### src/rtl/vga_pixel_stage.sv
// Pixel-generation stage behind the VGA timing generator: maps pixels to tiles,
// queries the body store, colours each tile and paces the game with frame/step ticks.
module vga_pixel_stage #(
   parameter int BIT        = 10,
   parameter int HRES       = 640,
   parameter int VRES       = 480,
   parameter int TILE_SHIFT = 5,
   parameter int GRID_W     = 20,
   parameter int GRID_H     = 15,
   parameter int TICK_DIV   = 8
) (
   input  logic           clk,
   input  logic           rst_n,
   input  logic [BIT-1:0] x_pos,
   input  logic [BIT-1:0] y_pos,
   input  logic           active,
   input  logic           h_sync,
   input  logic           v_sync,
   input  logic [4:0]     head_x,
   input  logic [3:0]     head_y,
   input  logic [4:0]     food_x,
   input  logic [3:0]     food_y,
   input  logic           game_over,
   output logic [4:0]     query_x,
   output logic [3:0]     query_y,
   input  logic           body_hit,
   output logic [1:0]     r,
   output logic [1:0]     g,
   output logic [1:0]     b,
   output logic           hsync_o,
   output logic           vsync_o,
   output logic           frame_tick,
   output logic           game_tick
);
   localparam int FCW = (TICK_DIV > 1) ? $clog2(TICK_DIV) : 1;

   logic           w_act;
   logic           w_frame;
   logic [4:0]     r_tx;
   logic [3:0]     r_ty;
   logic           r_act;
   logic           r_hs;
   logic           r_vs;
   logic           r_go;
   logic           r_frame;
   logic [5:0]     w_rgb;
   logic [5:0]     r_rgb;
   logic           r_hso;
   logic           r_vso;
   logic           r_ft;
   logic           r_gt;
   logic [FCW-1:0] r_fc;

   // Range qualification keeps tile indices meaningful even if active is ever misaligned.
   assign w_act   = active && (x_pos < BIT'(HRES)) && (y_pos < BIT'(VRES));
   assign w_frame = (x_pos == '0) && (y_pos == BIT'(VRES));

   always_ff @(posedge clk or negedge rst_n) begin
      if (!rst_n) begin
         r_tx    <= '0;
         r_ty    <= '0;
         r_act   <= 1'b0;
         r_hs    <= 1'b1;
         r_vs    <= 1'b1;
         r_go    <= 1'b0;
         r_frame <= 1'b0;
      end else begin
         r_act   <= w_act;
         r_tx    <= w_act ? x_pos[TILE_SHIFT+4:TILE_SHIFT] : 5'd0;
         r_ty    <= w_act ? y_pos[TILE_SHIFT+3:TILE_SHIFT] : 4'd0;
         r_hs    <= h_sync;
         r_vs    <= v_sync;
         r_go    <= game_over;
         r_frame <= w_frame;
      end
   end

   assign query_x = r_tx;
   assign query_y = r_ty;

   always_comb begin
      w_rgb = 6'b00_00_00;
      if (!r_act) begin
         w_rgb = 6'b00_00_00;
      end else if ((r_tx == 5'd0) || (r_tx == 5'(GRID_W - 1)) ||
                   (r_ty == 4'd0) || (r_ty == 4'(GRID_H - 1))) begin
         w_rgb = 6'b01_01_01;
      end else if ((r_tx == head_x) && (r_ty == head_y)) begin
         w_rgb = 6'b00_11_00;
      end else if (body_hit) begin
         w_rgb = 6'b00_10_00;
      end else if ((r_tx == food_x) && (r_ty == food_y)) begin
         w_rgb = 6'b11_00_00;
      end else if (r_go) begin
         w_rgb = 6'b01_00_00;
      end else begin
         w_rgb = 6'b00_00_01;
      end
   end

   always_ff @(posedge clk or negedge rst_n) begin
      if (!rst_n) begin
         r_rgb <= '0;
         r_hso <= 1'b1;
         r_vso <= 1'b1;
         r_ft  <= 1'b0;
         r_gt  <= 1'b0;
         r_fc  <= '0;
      end else begin
         r_rgb <= w_rgb;
         r_hso <= r_hs;
         r_vso <= r_vs;
         r_ft  <= r_frame;
         r_gt  <= r_frame && (r_fc == FCW'(TICK_DIV - 1));
         if (r_frame) begin
            r_fc <= (r_fc == FCW'(TICK_DIV - 1)) ? '0 : r_fc + 1'b1;
         end
      end
   end

   assign r          = r_rgb[5:4];
   assign g          = r_rgb[3:2];
   assign b          = r_rgb[1:0];
   assign hsync_o    = r_hso;
   assign vsync_o    = r_vso;
   assign frame_tick = r_ft;
   assign game_tick  = r_gt;
endmodule

### config.mk
export PLATFORM = asap7
export DESIGN_NAME = vga_pixel_stage
export DESIGN_NICKNAME = d
export VERILOG_FILES = /design/src/rtl/vga_pixel_stage.sv
export SDC_FILE = /design/constraint.sdc
export NUM_CORES = 1
export LEC_CHECK = 0
export ABC_AREA = 1
export CAP_MARGIN = 30
export CORE_MARGIN = 2
export CORE_UTILIZATION = 40
export CORNER = BC
export DETAILED_ROUTE_END_ITERATION = 10
export DONT_BUFFER_PORTS = 1
export PLACE_DENSITY = 0.63
export SYNTH_ARGS = -nofsm -noshare
export SYNTH_HDL_FRONTEND = slang
export SYNTH_SLANG_ARGS = --single-unit
### constraint.sdc
# times in ps, capacitances in fF
create_clock -name clk -period 245 [get_ports clk]
set_input_delay 12.25 -clock clk [delete_from_list [all_inputs] [get_ports clk]]
set_output_delay 12.25 -clock clk [all_outputs]
set_load 1 [all_outputs]
# After elaboration in Yosys (flattened, before gate mapping)
# Cells that the tools add are included.
word_totals:
  register_bits: 27
  out_inout_bits: 19
  word_cells: 45
classes:
  addsub: 1
  n_lt_le_gt_ge: 2
  eq_ne: 8
  n_mux: 9
  n_reduce_logical: 12
op_table:
  columns: ["operator", "n"]
  rows:
  - ["6-bit 2-to-1 mux", 5]
  - ["10-bit by 9-bit == test with 1-bit output (second input constant)", 1]
  - ["5-bit == test", 2]
  - ["10-bit logical NOT", 1]
  - ["10-bit less-than comparator (second input constant)", 1]
  - ["10-bit by 9-bit less-than comparator with 1-bit output (second input constant)", 1]
  - ["5-bit 2-to-1 mux", 2]
  - ["4-bit == test", 2]
  - ["1-bit logical AND", 6]
  - ["5-bit == test (second input constant)", 1]
  - ["5-bit logical NOT", 1]
  - ["4-bit == test (second input constant)", 1]
  - ["4-bit logical NOT", 1]
  - ["4-bit 2-to-1 mux", 1]
  - ["3-bit by 1-bit adder with 3-bit output (second input constant)", 1]
  - ["3-bit == test (second input constant)", 1]
  - ["1-bit logical OR", 3]
  - ["3-bit 2-to-1 mux", 1]

# Depth between registers and ports, before layout
# Gate-level depths: netlist of the first run.
logic_depth:
  ltp_word: 7
  mapped_depth: 8

# Worst setup path after synthesis of the first run
# Ideal clock, no wire load.
synth_timing:
  kind: "register to register"
  from: "register r_ty[0], in the netlist query_y[0]"
  to: "register r_rgb[5]"
  arrival_ps: 140.2
  t_required_ps: 230.0
  path_slack_ps: 89.8
  stages_incl_launch_ff: 7
  n_path_buf: 0
  period_less_slack_ps: 155.2
  cell_sequence: "DFFASRHQNx1 XOR2x2 NAND3x1 NOR2x1 AOI21x1 INVx2 NOR3x2"
synth_between:
  elab_chain_len: 7
synth_lines:
  columns: ["item", "line_no", "source"]
  rows:
  - ["from (decl)", "40", "logic [3:0] r_ty;"]
  - ["from (signal assigned)", "70", "r_ty <= w_act ? y_pos[TILE_SHIFT+3:TILE_SHIFT] : 4'd0;"]
  - ["4-bit == test", "92", "end else if ((r_tx == food_x) && (r_ty == food_y)) begin"]
  - ["1-bit logical AND", "92", null]
  - ["6-bit 2-to-1 mux", "92", null]
  - ["6-bit 2-to-1 mux", "90", "end else if (body_hit) begin"]
  - ["6-bit 2-to-1 mux", "88", "end else if ((r_tx == head_x) && (r_ty == head_y)) begin"]
  - ["6-bit 2-to-1 mux (*)", "85", "end else if ((r_tx == 5'd0) || (r_tx == 5'(GRID_W - 1)) ||"]
  - ["6-bit 2-to-1 mux (*)", "83", "if (!r_act) begin"]
  - ["named net w_rgb[5]", "46", "logic [5:0] w_rgb;"]
  - ["to (signal assigned)", "110", "r_rgb <= w_rgb;"]
  - ["to (decl)", "47", "logic [5:0] r_rgb;"]
# The timed path passes the listed nets; every way through them passes the cells marked *.
# A chain may end at the register's enable or synchronous reset.

# Final worst setup path of the first run
layout_timing:
  from: "register r_tx[0], in the netlist query_x[0]"
  to: "register r_rgb[5]"
layout_between:
  elab_chain_len: 7
layout_lines:
  columns: ["item", "line_no", "source"]
  rows:
  - ["from (decl)", "39", "logic [4:0] r_tx;"]
  - ["from (signal assigned)", "69", "r_tx <= w_act ? x_pos[TILE_SHIFT+4:TILE_SHIFT] : 5'd0;"]
  - ["5-bit == test", "92", null]
  - ["1-bit logical AND", "92", null]
  - ["6-bit 2-to-1 mux", "92", null]
  - ["6-bit 2-to-1 mux", "90", null]
  - ["6-bit 2-to-1 mux", "88", null]
  - ["6-bit 2-to-1 mux (*)", "85", null]
  - ["6-bit 2-to-1 mux (*)", "83", null]
  - ["named net w_rgb[5]", "46", null]
# Marks and branches as above.

==> out/metrics.cfg, run 1 <==
[run_status]
status=finished, final reports clean

[synth]
synth-seq-cells=26
synth_most_common_cell=INVx1
yosysUniqueCellTypes=30
synthTopCellsByCount=INVx1 (36), DFFASRHQNx1 (26), XOR2x2 (14)
synthTopCellsByArea=DFFASRHQNx1 (42%), XOR2x2 (9.6%), INVx1 (6.7%)
netlist_area_um2=23.5
yosys_warnings=1
avgSynthCellArea_um2=0.144
synth_top_flop_cell=DFFASRHQNx1
netlist.area_leader.share=0.420
yosysTopAreaCell=DFFASRHQNx1
ys_seq_area_frac=0.420
ys_async_sr_fraction=1.00
syn_inst=163

[routing]
via_count=1542
wire_per_inst_um=1.73
dr.pass1.iters=3
ant_nets=0
drt-initial-drc-count=26
finalWirelength_um=506
drc=0
drt-vias-per-instance=5.26

[timing]
holdWs_ps=2.54
skew_ps=3.45
setup_tns_ps=0
rsz0062_at_grt=false
post-route-period-util=0.782
relSlewSlack=0.766
setup_viol=0
timing.final.hold_violations=0
fin_crit_ps=191
timing.fmax_ghz=5.22
drv_slew=0
worstMarginPinSlew_ps=75.0

[place]
dp_hpwl_um=407
placedCellCount=238
gp_congestion=0.548
port_buffers=0

[clocking]
cts.sinks=26
cts_buffers=3
cts_root_buf=BUFx2
insertion_delay_ps=36
h-tree-depth=1
cts_buffer_depth=2
tritoncts=built
clk_pin_slew_ps=30

[critical_path]
worstPathCellList=XOR2x1, NAND2x2, NOR3x2, AOI21x1, BUFx2, INVx2, NOR3x2
start_kind=flip-flop
path_class=reg -> reg
arrival_ps=217
critPathSlowestCell=DFFASRHQNx1
critical_path_required_ps=271
worstSetupEndpointType=flip-flop
worstPathMaxFanout=6
cp_slowest_stage_delay_ps=70
cp_common_cell=NOR3x2

[final_layout]
n_antenna_cell=0
syn_to_final_growth_pct=26.6
drive_gt1_frac=0.418
fin_util=0.539
final.fill_count=282
stdcell_count=293
nNetsFinal=286

[global_route]
grt_max_degree=23
grt_pass1_vias=1540
grt_pass1_wl_um=786
grt.overflow.total=0
grt_usage=0.0457

[floorplanning]
initial_core_util=0.426
die_w_um=11.7
fp.coreArea_um2=55.1
io_pins=64
fp-row-count=27
die_h_um=11.7
dieArea_um2=136

[power]
peakVddDrop_uv=2680
power.density_nw_per_um2=8330
power.total_w=0.000247
p_leak_nw=14.0

[run]
cap_viol_max_count=0

[min_path]
min_path_type=in -> reg

-- sequential cells by signal (all words and copies together) (netlist names), 3 cells and up --
signal and count:
r_rgb 5, query_x 5, r_fc 3, query_y 4
-- worst paths after layout --
path	start	end	slack [ps]	depth (start not counted)
worst max-delay path	query_x[0]	r_rgb[5]	54	7
worst min-delay path	x_pos[1]	r_frame	3	4
worst max register to register	query_x[0]	r_rgb[5]	54	7
worst min register to register	r_hs	hsync_o	32	1
max in group asynchronous	rst_n	r_fc[2]	187	5
min in group asynchronous	rst_n	hsync_o	4	4
-- placed cells by master, fill, tap and decap left out, types with 2 or more instances in the layout --
master,instances
AND2x2,11
AND3x1,4
AND3x2,2
AND4x1,2
AO21x1,4
AOI21x1,5
AOI22x1,3
BUFx2,55
DFFASRHQNx1,26
INVx1,36
INVx2,2
NAND2x1,10
NAND2x2,2
NAND3x1,4
NOR2x1,13
NOR3x2,2
TIEHIx1,26
XNOR2x2,8
XOR2x2,14
-- area by class of cell --
class                   count  area, µm²  area share
repair buffers             52       3.79       0.128
tie cells                  27       1.18      0.0398
well taps                  54       1.57      0.0530
multi-input cells          91       11.2       0.378
flip-flops and latches     26       9.86       0.332
clock buffers               3      0.219     0.00736
inverters                  40       1.85      0.0623
-- per-layer routing --
layer	part of all wire	wire length, µm	vias to the layer above	global-route usage
M7	0.0020	1	-	0.00128
M6	0.0040	2	2	0.00182
M5	0.11	57	4	0.0277
M4	0.13	64	40	0.0326
M3	0.44	224	97	0.0900
M2	0.31	156	792	0.0735
M1	-	-	607	-
-- critical path, delay by kind of cell (launching register included) --
kind | cells | cell delay, ps
AOI/OAI and AO/OA | 1 | 16
xor gates and xnor gates | 1 | 31
and+or+nand+nor | 3 | 34
buffers and inverters | 2 | 28
DFF | 1 | 70
-- where the power goes --
| part | internal (W) | switching [W] | total (W) |
|---|---|---|---|
| clock network | 0.0000169 | 0.0000440 | 0.0000609 |
| logic | 0.0000400 | 0.0000367 | 0.0000768 |
| registers | 0.000104 | 0.00000552 | 0.000110 |
| total | 0.000161 | 0.0000862 | 0.000247 |
-- cells by family after synthesis --
kind of cell	Yosys count	share of synthesized area
simple gates	52	0.235
buf+inv	44	0.0976
flops	26	0.420
xor+xnor	23	0.158
compound gates	16	0.0858
other cells	2	0.00373
-- through the flow --
step	setup WS, ps	cell area [µm²]
finish	53.5	29.7
global route	47.7	29.7
CTS	53.9	29.7
detailed placement	66.8	25.7
global placement	69.6	25.7
floorplan	89.8	24.6
-- timing repair --
action	4_1_cts	5_1_grt
resized for setup	0	0
hold buffers	52	0
endpoints found under the hold margin	44	0
setup buffers	0	0
Note: power is estimated with default switching activity, not from simulation.
==> run 2: changes to the inputs <==
Clock period 245 ps to 180 ps, I/O delays scaled along.
==> run 2 against run 1 <==
Compared with the run above:
- non-clock buffer count grew 12
- sequential share of layout area shrank 1.2 points
- clock power grew 81%
- fmax grew 10%
- core utilization grew 2.0 points
- clock-buffer cell count grew 1
- critical path type unchanged
==> out/metrics.cfg, run 2 (synthesized netlist as in run 1, its figures left out) <==
[run_status]
status=finished, final reports clean

[min_path]
min_path_type=in -> reg

[power]
p_comb_frac=0.299
power.density_nw_per_um2=11900
clockPowerShare=0.300
switching_share=0.328
p_int_w=0.000247
peakVddDrop_uv=3280
power_switching_w=0.000121
p_seq_frac=0.402
p_leak_nw=15.2

[timing]
worstMarginPinSlew_ps=71.3
setup_tns_ps=0
relSlewSlack=0.777
drv_slew=0
skew_ps=3.58
post-route-period-util=0.966
timing.final.hold_violations=0
timing.fmax_ghz=5.75
setup_viol=0
rsz0062_at_grt=false
fin_crit_ps=174

[clocking]
cts_resized=0
cts_root_buf=BUFx2
clk_pin_slew_ps=31
insertion_delay_ps=37
cts.sinks=26
tritoncts=built
h-tree-depth=1
cts_buffers=3
cts_buffer_depth=2

[global_route]
grt_usage=0.0461
grt.overflow.total=0
grt_pass1_wl_um=800
grt_pass1_vias=1646
grt_max_degree=23

[critical_path]
cp_slowest_stage_delay_ps=61
critPathSlowestCell=DFFASRHQNx1
worstSetupEndpointType=flip-flop
worstPathMaxFanout=5
crit_path_end=r_rgb[0]
path_class=reg -> reg
worstPathCellList=XOR2x2, NAND2x1, NOR2x1, AOI21x1, BUFx2, NAND2x1, AOI21x1
worstReg2RegStart=query_x[3]
r2r_cells=7
r2r_end=r_rgb[0]
arrival_ps=197
start_kind=flip-flop
crit_start=query_x[3]
critical_path_required_ps=203
ff2ff_setup_slack_ps=6

[final_layout]
final-seq-area_um2=9.86
drive_gt1_frac=0.448
syn_to_final_growth_pct=31.4
fin_util=0.559
nNetsFinal=298
n_antenna_cell=0
final_cell_mix=BUFx2 (62), INVx1 (36), DFFASRHQNx1 (26), TIEHIx1 (26), XOR2x2 (14)
multi_input_area_um2=11.2
final.fill_count=292
final_common_cell=BUFx2

[floorplanning]
io_pins=64
die_h_um=11.7
die_w_um=11.7
initial_core_util=0.426
dieArea_um2=136
fp-row-count=27
fp.coreArea_um2=55.1

[routing]
via_count=1609
drt-initial-drc-count=46
ant_nets=0
wire_per_inst_um=1.66
finalWirelength_um=507
dr.pass1.iters=2
drt-vias-per-instance=5.26
drc=0

[place]
port_buffers=0
gp_congestion=0.549
dp_hpwl_um=421

[run]
cap_viol_max_count=0

[run 2: changes by cell type in the layout (fill, tap and decap cells not counted)]
cell and delta:
BUFx2 +7, BUFx8 +1, BUFx3 +5
[run 2: power by group through the flow]
| stage | Sequential [W] | Combinational, W | Clock [W] |
|---|---|---|---|
| 6_report | 0.000148 | 0.000110 | 0.000110 |
| 5_1_grt | 0.000148 | 0.000115 | 0.000120 |
| 4_1_cts | 0.000148 | 0.000109 | 0.000114 |
| 3_5_place_dp | 0.000153 | 0.0000783 | 0 |
| 3_3_place_gp | 0.000152 | 0.0000774 | 0 |
| 2_1_floorplan | 0.000152 | 0.0000744 | 0 |
[run 2: per-stage QoR]
| stage | hold WS (ps) | instance area [µm²] | std cells | power [W] | setup slack [ps] |
|---|---|---|---|---|---|
| 2_1_floorplan | -16.8 | 24.6 | 188 | 0.000226 | 24.8 |
| 3_3_place_gp | -9.42 | 26.0 | 242 | 0.000230 | 18.1 |
| 3_5_place_dp | -8.97 | 26.0 | 242 | 0.000231 | 15.4 |
| 4_1_cts | 1.03 | 30.7 | 305 | 0.000371 | 5.89 |
| 5_1_grt | 0.627 | 30.8 | 306 | 0.000383 | 1.46 |
| 6_report | 2.13 | 30.8 | 306 | 0.000368 | 6.16 |
[run 2: how the worst min path moves through the flow]
stage              start        to  slack, ps  cells past startpoint
2_1_floorplan      rst_n   hsync_o        -17                      0
3_3_place_gp       rst_n   vsync_o         -9                      0
3_5_place_dp       rst_n   vsync_o         -9                      0
4_1_cts        food_x[0]  r_rgb[5]          1                      4
5_1_grt        food_x[0]  r_rgb[5]        0.6                      4
6_report       food_x[0]  r_rgb[5]          2                      4
[run 2: what timing repair did]
item / CTS / global route
endpoints found under the hold margin: 45 / 0
hold buffers: 59 / 0
setup endpoints to repair: 0 / 1
setup buffers: 0 / 1
[run 2: layout make-up]
cell class	instances	area share
tap	54	0.0511
inverter	40	0.0601
tie	27	0.0383
multi-input combinational	91	0.364
clock buffer	4	0.0128
sequential	26	0.320
timing repair buffer	64	0.154
[run 2: routing by layer]
layer,up-vias,track usage,wire (µm)
M1,631,-,-
M2,858,0.0749,156
M3,85,0.0994,252
M4,35,0.0308,61
M5,0,0.0193,37
M6,0,0,0
M7,-,0,0
[run 2: critical path, delay by kind of cell, from the launching register on]
kind / cells / cell delay [ps]
buffers and inverters: 1 / 20
AO/OA/AOI/OAI: 2 / 19
flip-flops: 1 / 61
XOR/XNOR: 1 / 28
AND/OR/NAND/NOR: 3 / 31
==> run 3: changes to the inputs <==
Settings changed: PLACE_DENSITY 0.63 to default.
Clock period 180 ps to 170 ps, I/O delays scaled along.
==> run 3 against run 2 <==
Compared with the run above:
- clock skew shrank 0.22 ps
- sequential power rose by 5%
- cell area rose by 1.5%
- clock power rose by 6%
- wire length is 0.79% higher
- worst hold slack better by 0.50 ps
- die area unchanged
- fmax up 2.8%
- critical path type unchanged
- sequential share of layout area fell by 0.48 points
==> out/metrics.cfg, run 3 (synthesized netlist as in run 1, its figures left out) <==
[routing]
finalWirelength_um=511
drt-vias-per-instance=5.13
via_count=1595
drc=0
drt-initial-drc-count=28
ant_nets=0
dr.pass1.iters=4
wire_per_inst_um=1.64

[final_layout]
n_antenna_cell=0
final_common_cell=BUFx2
syn_to_final_growth_pct=33.4
drive_gt1_frac=0.459
fin_util=0.568
nNetsFinal=303
final_cell_mix=BUFx2 (60), INVx1 (36), DFFASRHQNx1 (26), TIEHIx1 (26), XOR2x2 (14)

[global_route]
grt_max_degree=23
grt_pass1_wl_um=823
grt.overflow.total=0
grt_pass1_vias=1701
grt_usage=0.0474

[critical_path]
worstPathMaxFanout=5
worstPathCellList=XOR2x2, NAND2x1, NOR2x1, AOI21x1, BUFx3, NOR2x1
path_class=reg -> reg
critPathSlowestCell=DFFASRHQNx1
arrival_ps=192
crit_family=flip-flops
cp_common_cell=NOR2x1
cp_slowest_stage_delay_ps=60
critical_path_required_ps=193
cp.buffers_inverters=1
start_kind=flip-flop
worstSetupEndpointType=flip-flop

[clocking]
cts_buffers=3
cts_buffer_depth=2
insertion_delay_ps=37
h-tree-depth=1
cts_root_buf=BUFx2
cts_resized=0
clk_pin_slew_ps=31
tritoncts=built
cts.sinks=26

[power]
peakVddDrop_uv=4710
p_leak_nw=15.9
power.density_nw_per_um2=12500

[place]
dp_hpwl_um=421
gp_congestion=0.549
port_buffers=0
place_ws_ps=5.05

[run_status]
status=finished, final reports clean

[timing]
timing.final.hold_violations=0
post-route-period-util=0.994
worstMarginPinSlew_ps=71.5
drv_slew=0
skew_ps=3.36
rsz0062_at_grt=true
relSlewSlack=0.776
fin_crit_ps=169
setup_viol=0
timing.fmax_ghz=5.92
layout_setup_ws_ps=0.943

[floorplanning]
dieArea_um2=136
die_h_um=11.7
io_pins=64
fp-row-count=27
fp.coreArea_um2=55.1
die_w_um=11.7
initial_core_util=0.426

[min_path]
min_path_type=in -> reg

[run]
cap_viol_max_count=0

## run 3: cell types whose count changed in the layout (fill, tap and decap cells not counted), sizes merged
cell	change
BUF	+5
## run 3: layout make-up
type	count	area (µm²)
Clock buffer	4	0.394
Fill cell	296	23.8
Inverter	40	1.85
Multi-Input combinational cell	91	11.2
Sequential cell	26	9.86
Tap cell	54	1.57
Tie cell	27	1.18
Timing Repair Buffer	69	5.21
## run 3: worst register-to-register path, stage by stage, from the launching register on
cell         delay, ps
DFFASRHQNx1         60
XOR2x2              31
NAND2x1              7
NOR2x1              12
AOI21x1             18
BUFx3               19
NOR2x1               8
## run 3: path summary, 6_finish.rpt
kind | from | endpoint | slack, ps | depth (start not counted)
min reg2reg | r_vs | vsync_o | 32 | 1
min in group asynchronous | rst_n | hsync_o | 11 | 5
min | food_x[0] | r_rgb[5] | 3 | 4
max | query_x[3] | r_rgb[3] | 0.9 | 6
max reg2reg | query_x[3] | r_rgb[3] | 0.9 | 6
max in group asynchronous | rst_n | r_frame | 128 | 5
## run 3: power breakdown
part | leakage, nW | total, W | switching, W | internal (W)
registers | 2.74 | 0.000156 | 0.00000587 | 0.000150
logic | 12.8 | 0.000119 | 0.0000560 | 0.0000632
clock network | 0.283 | 0.000117 | 0.0000660 | 0.0000507
## run 3: routing by layer
metal  up-vias  track usage  wire length [µm]
M1         641            -                 -
M7           -            0                 0
M5           0       0.0292                55
M2         819       0.0760               156
M4          48       0.0361                70
M6           0            0                 0
M3          87       0.0929               229
## run 3: stage by stage
stage / TNS [ps] / power [W] / instances / area (µm²) / hold slack [ps]
final: 0 / 0.000392 / 311 / 31.3 / 2.63
after global routing: -4.34 / 0.000408 / 311 / 31.3 / 0.505
after CTS: 0 / 0.000391 / 304 / 30.7 / 0.0307
after detailed placement: 0 / 0.000245 / 243 / 26.1 / -9.20
after global placement: 0 / 0.000244 / 243 / 26.1 / -9.66
after floorplan: 0 / 0.000239 / 188 / 24.6 / -17.3
## run 3: timing repair
action | 4_1_cts | 5_1_grt
hold endpoints to repair | 44 | 0
setup buffers | 0 | 7
hold buffers | 57 | 0
setup endpoints to repair | 0 | 4
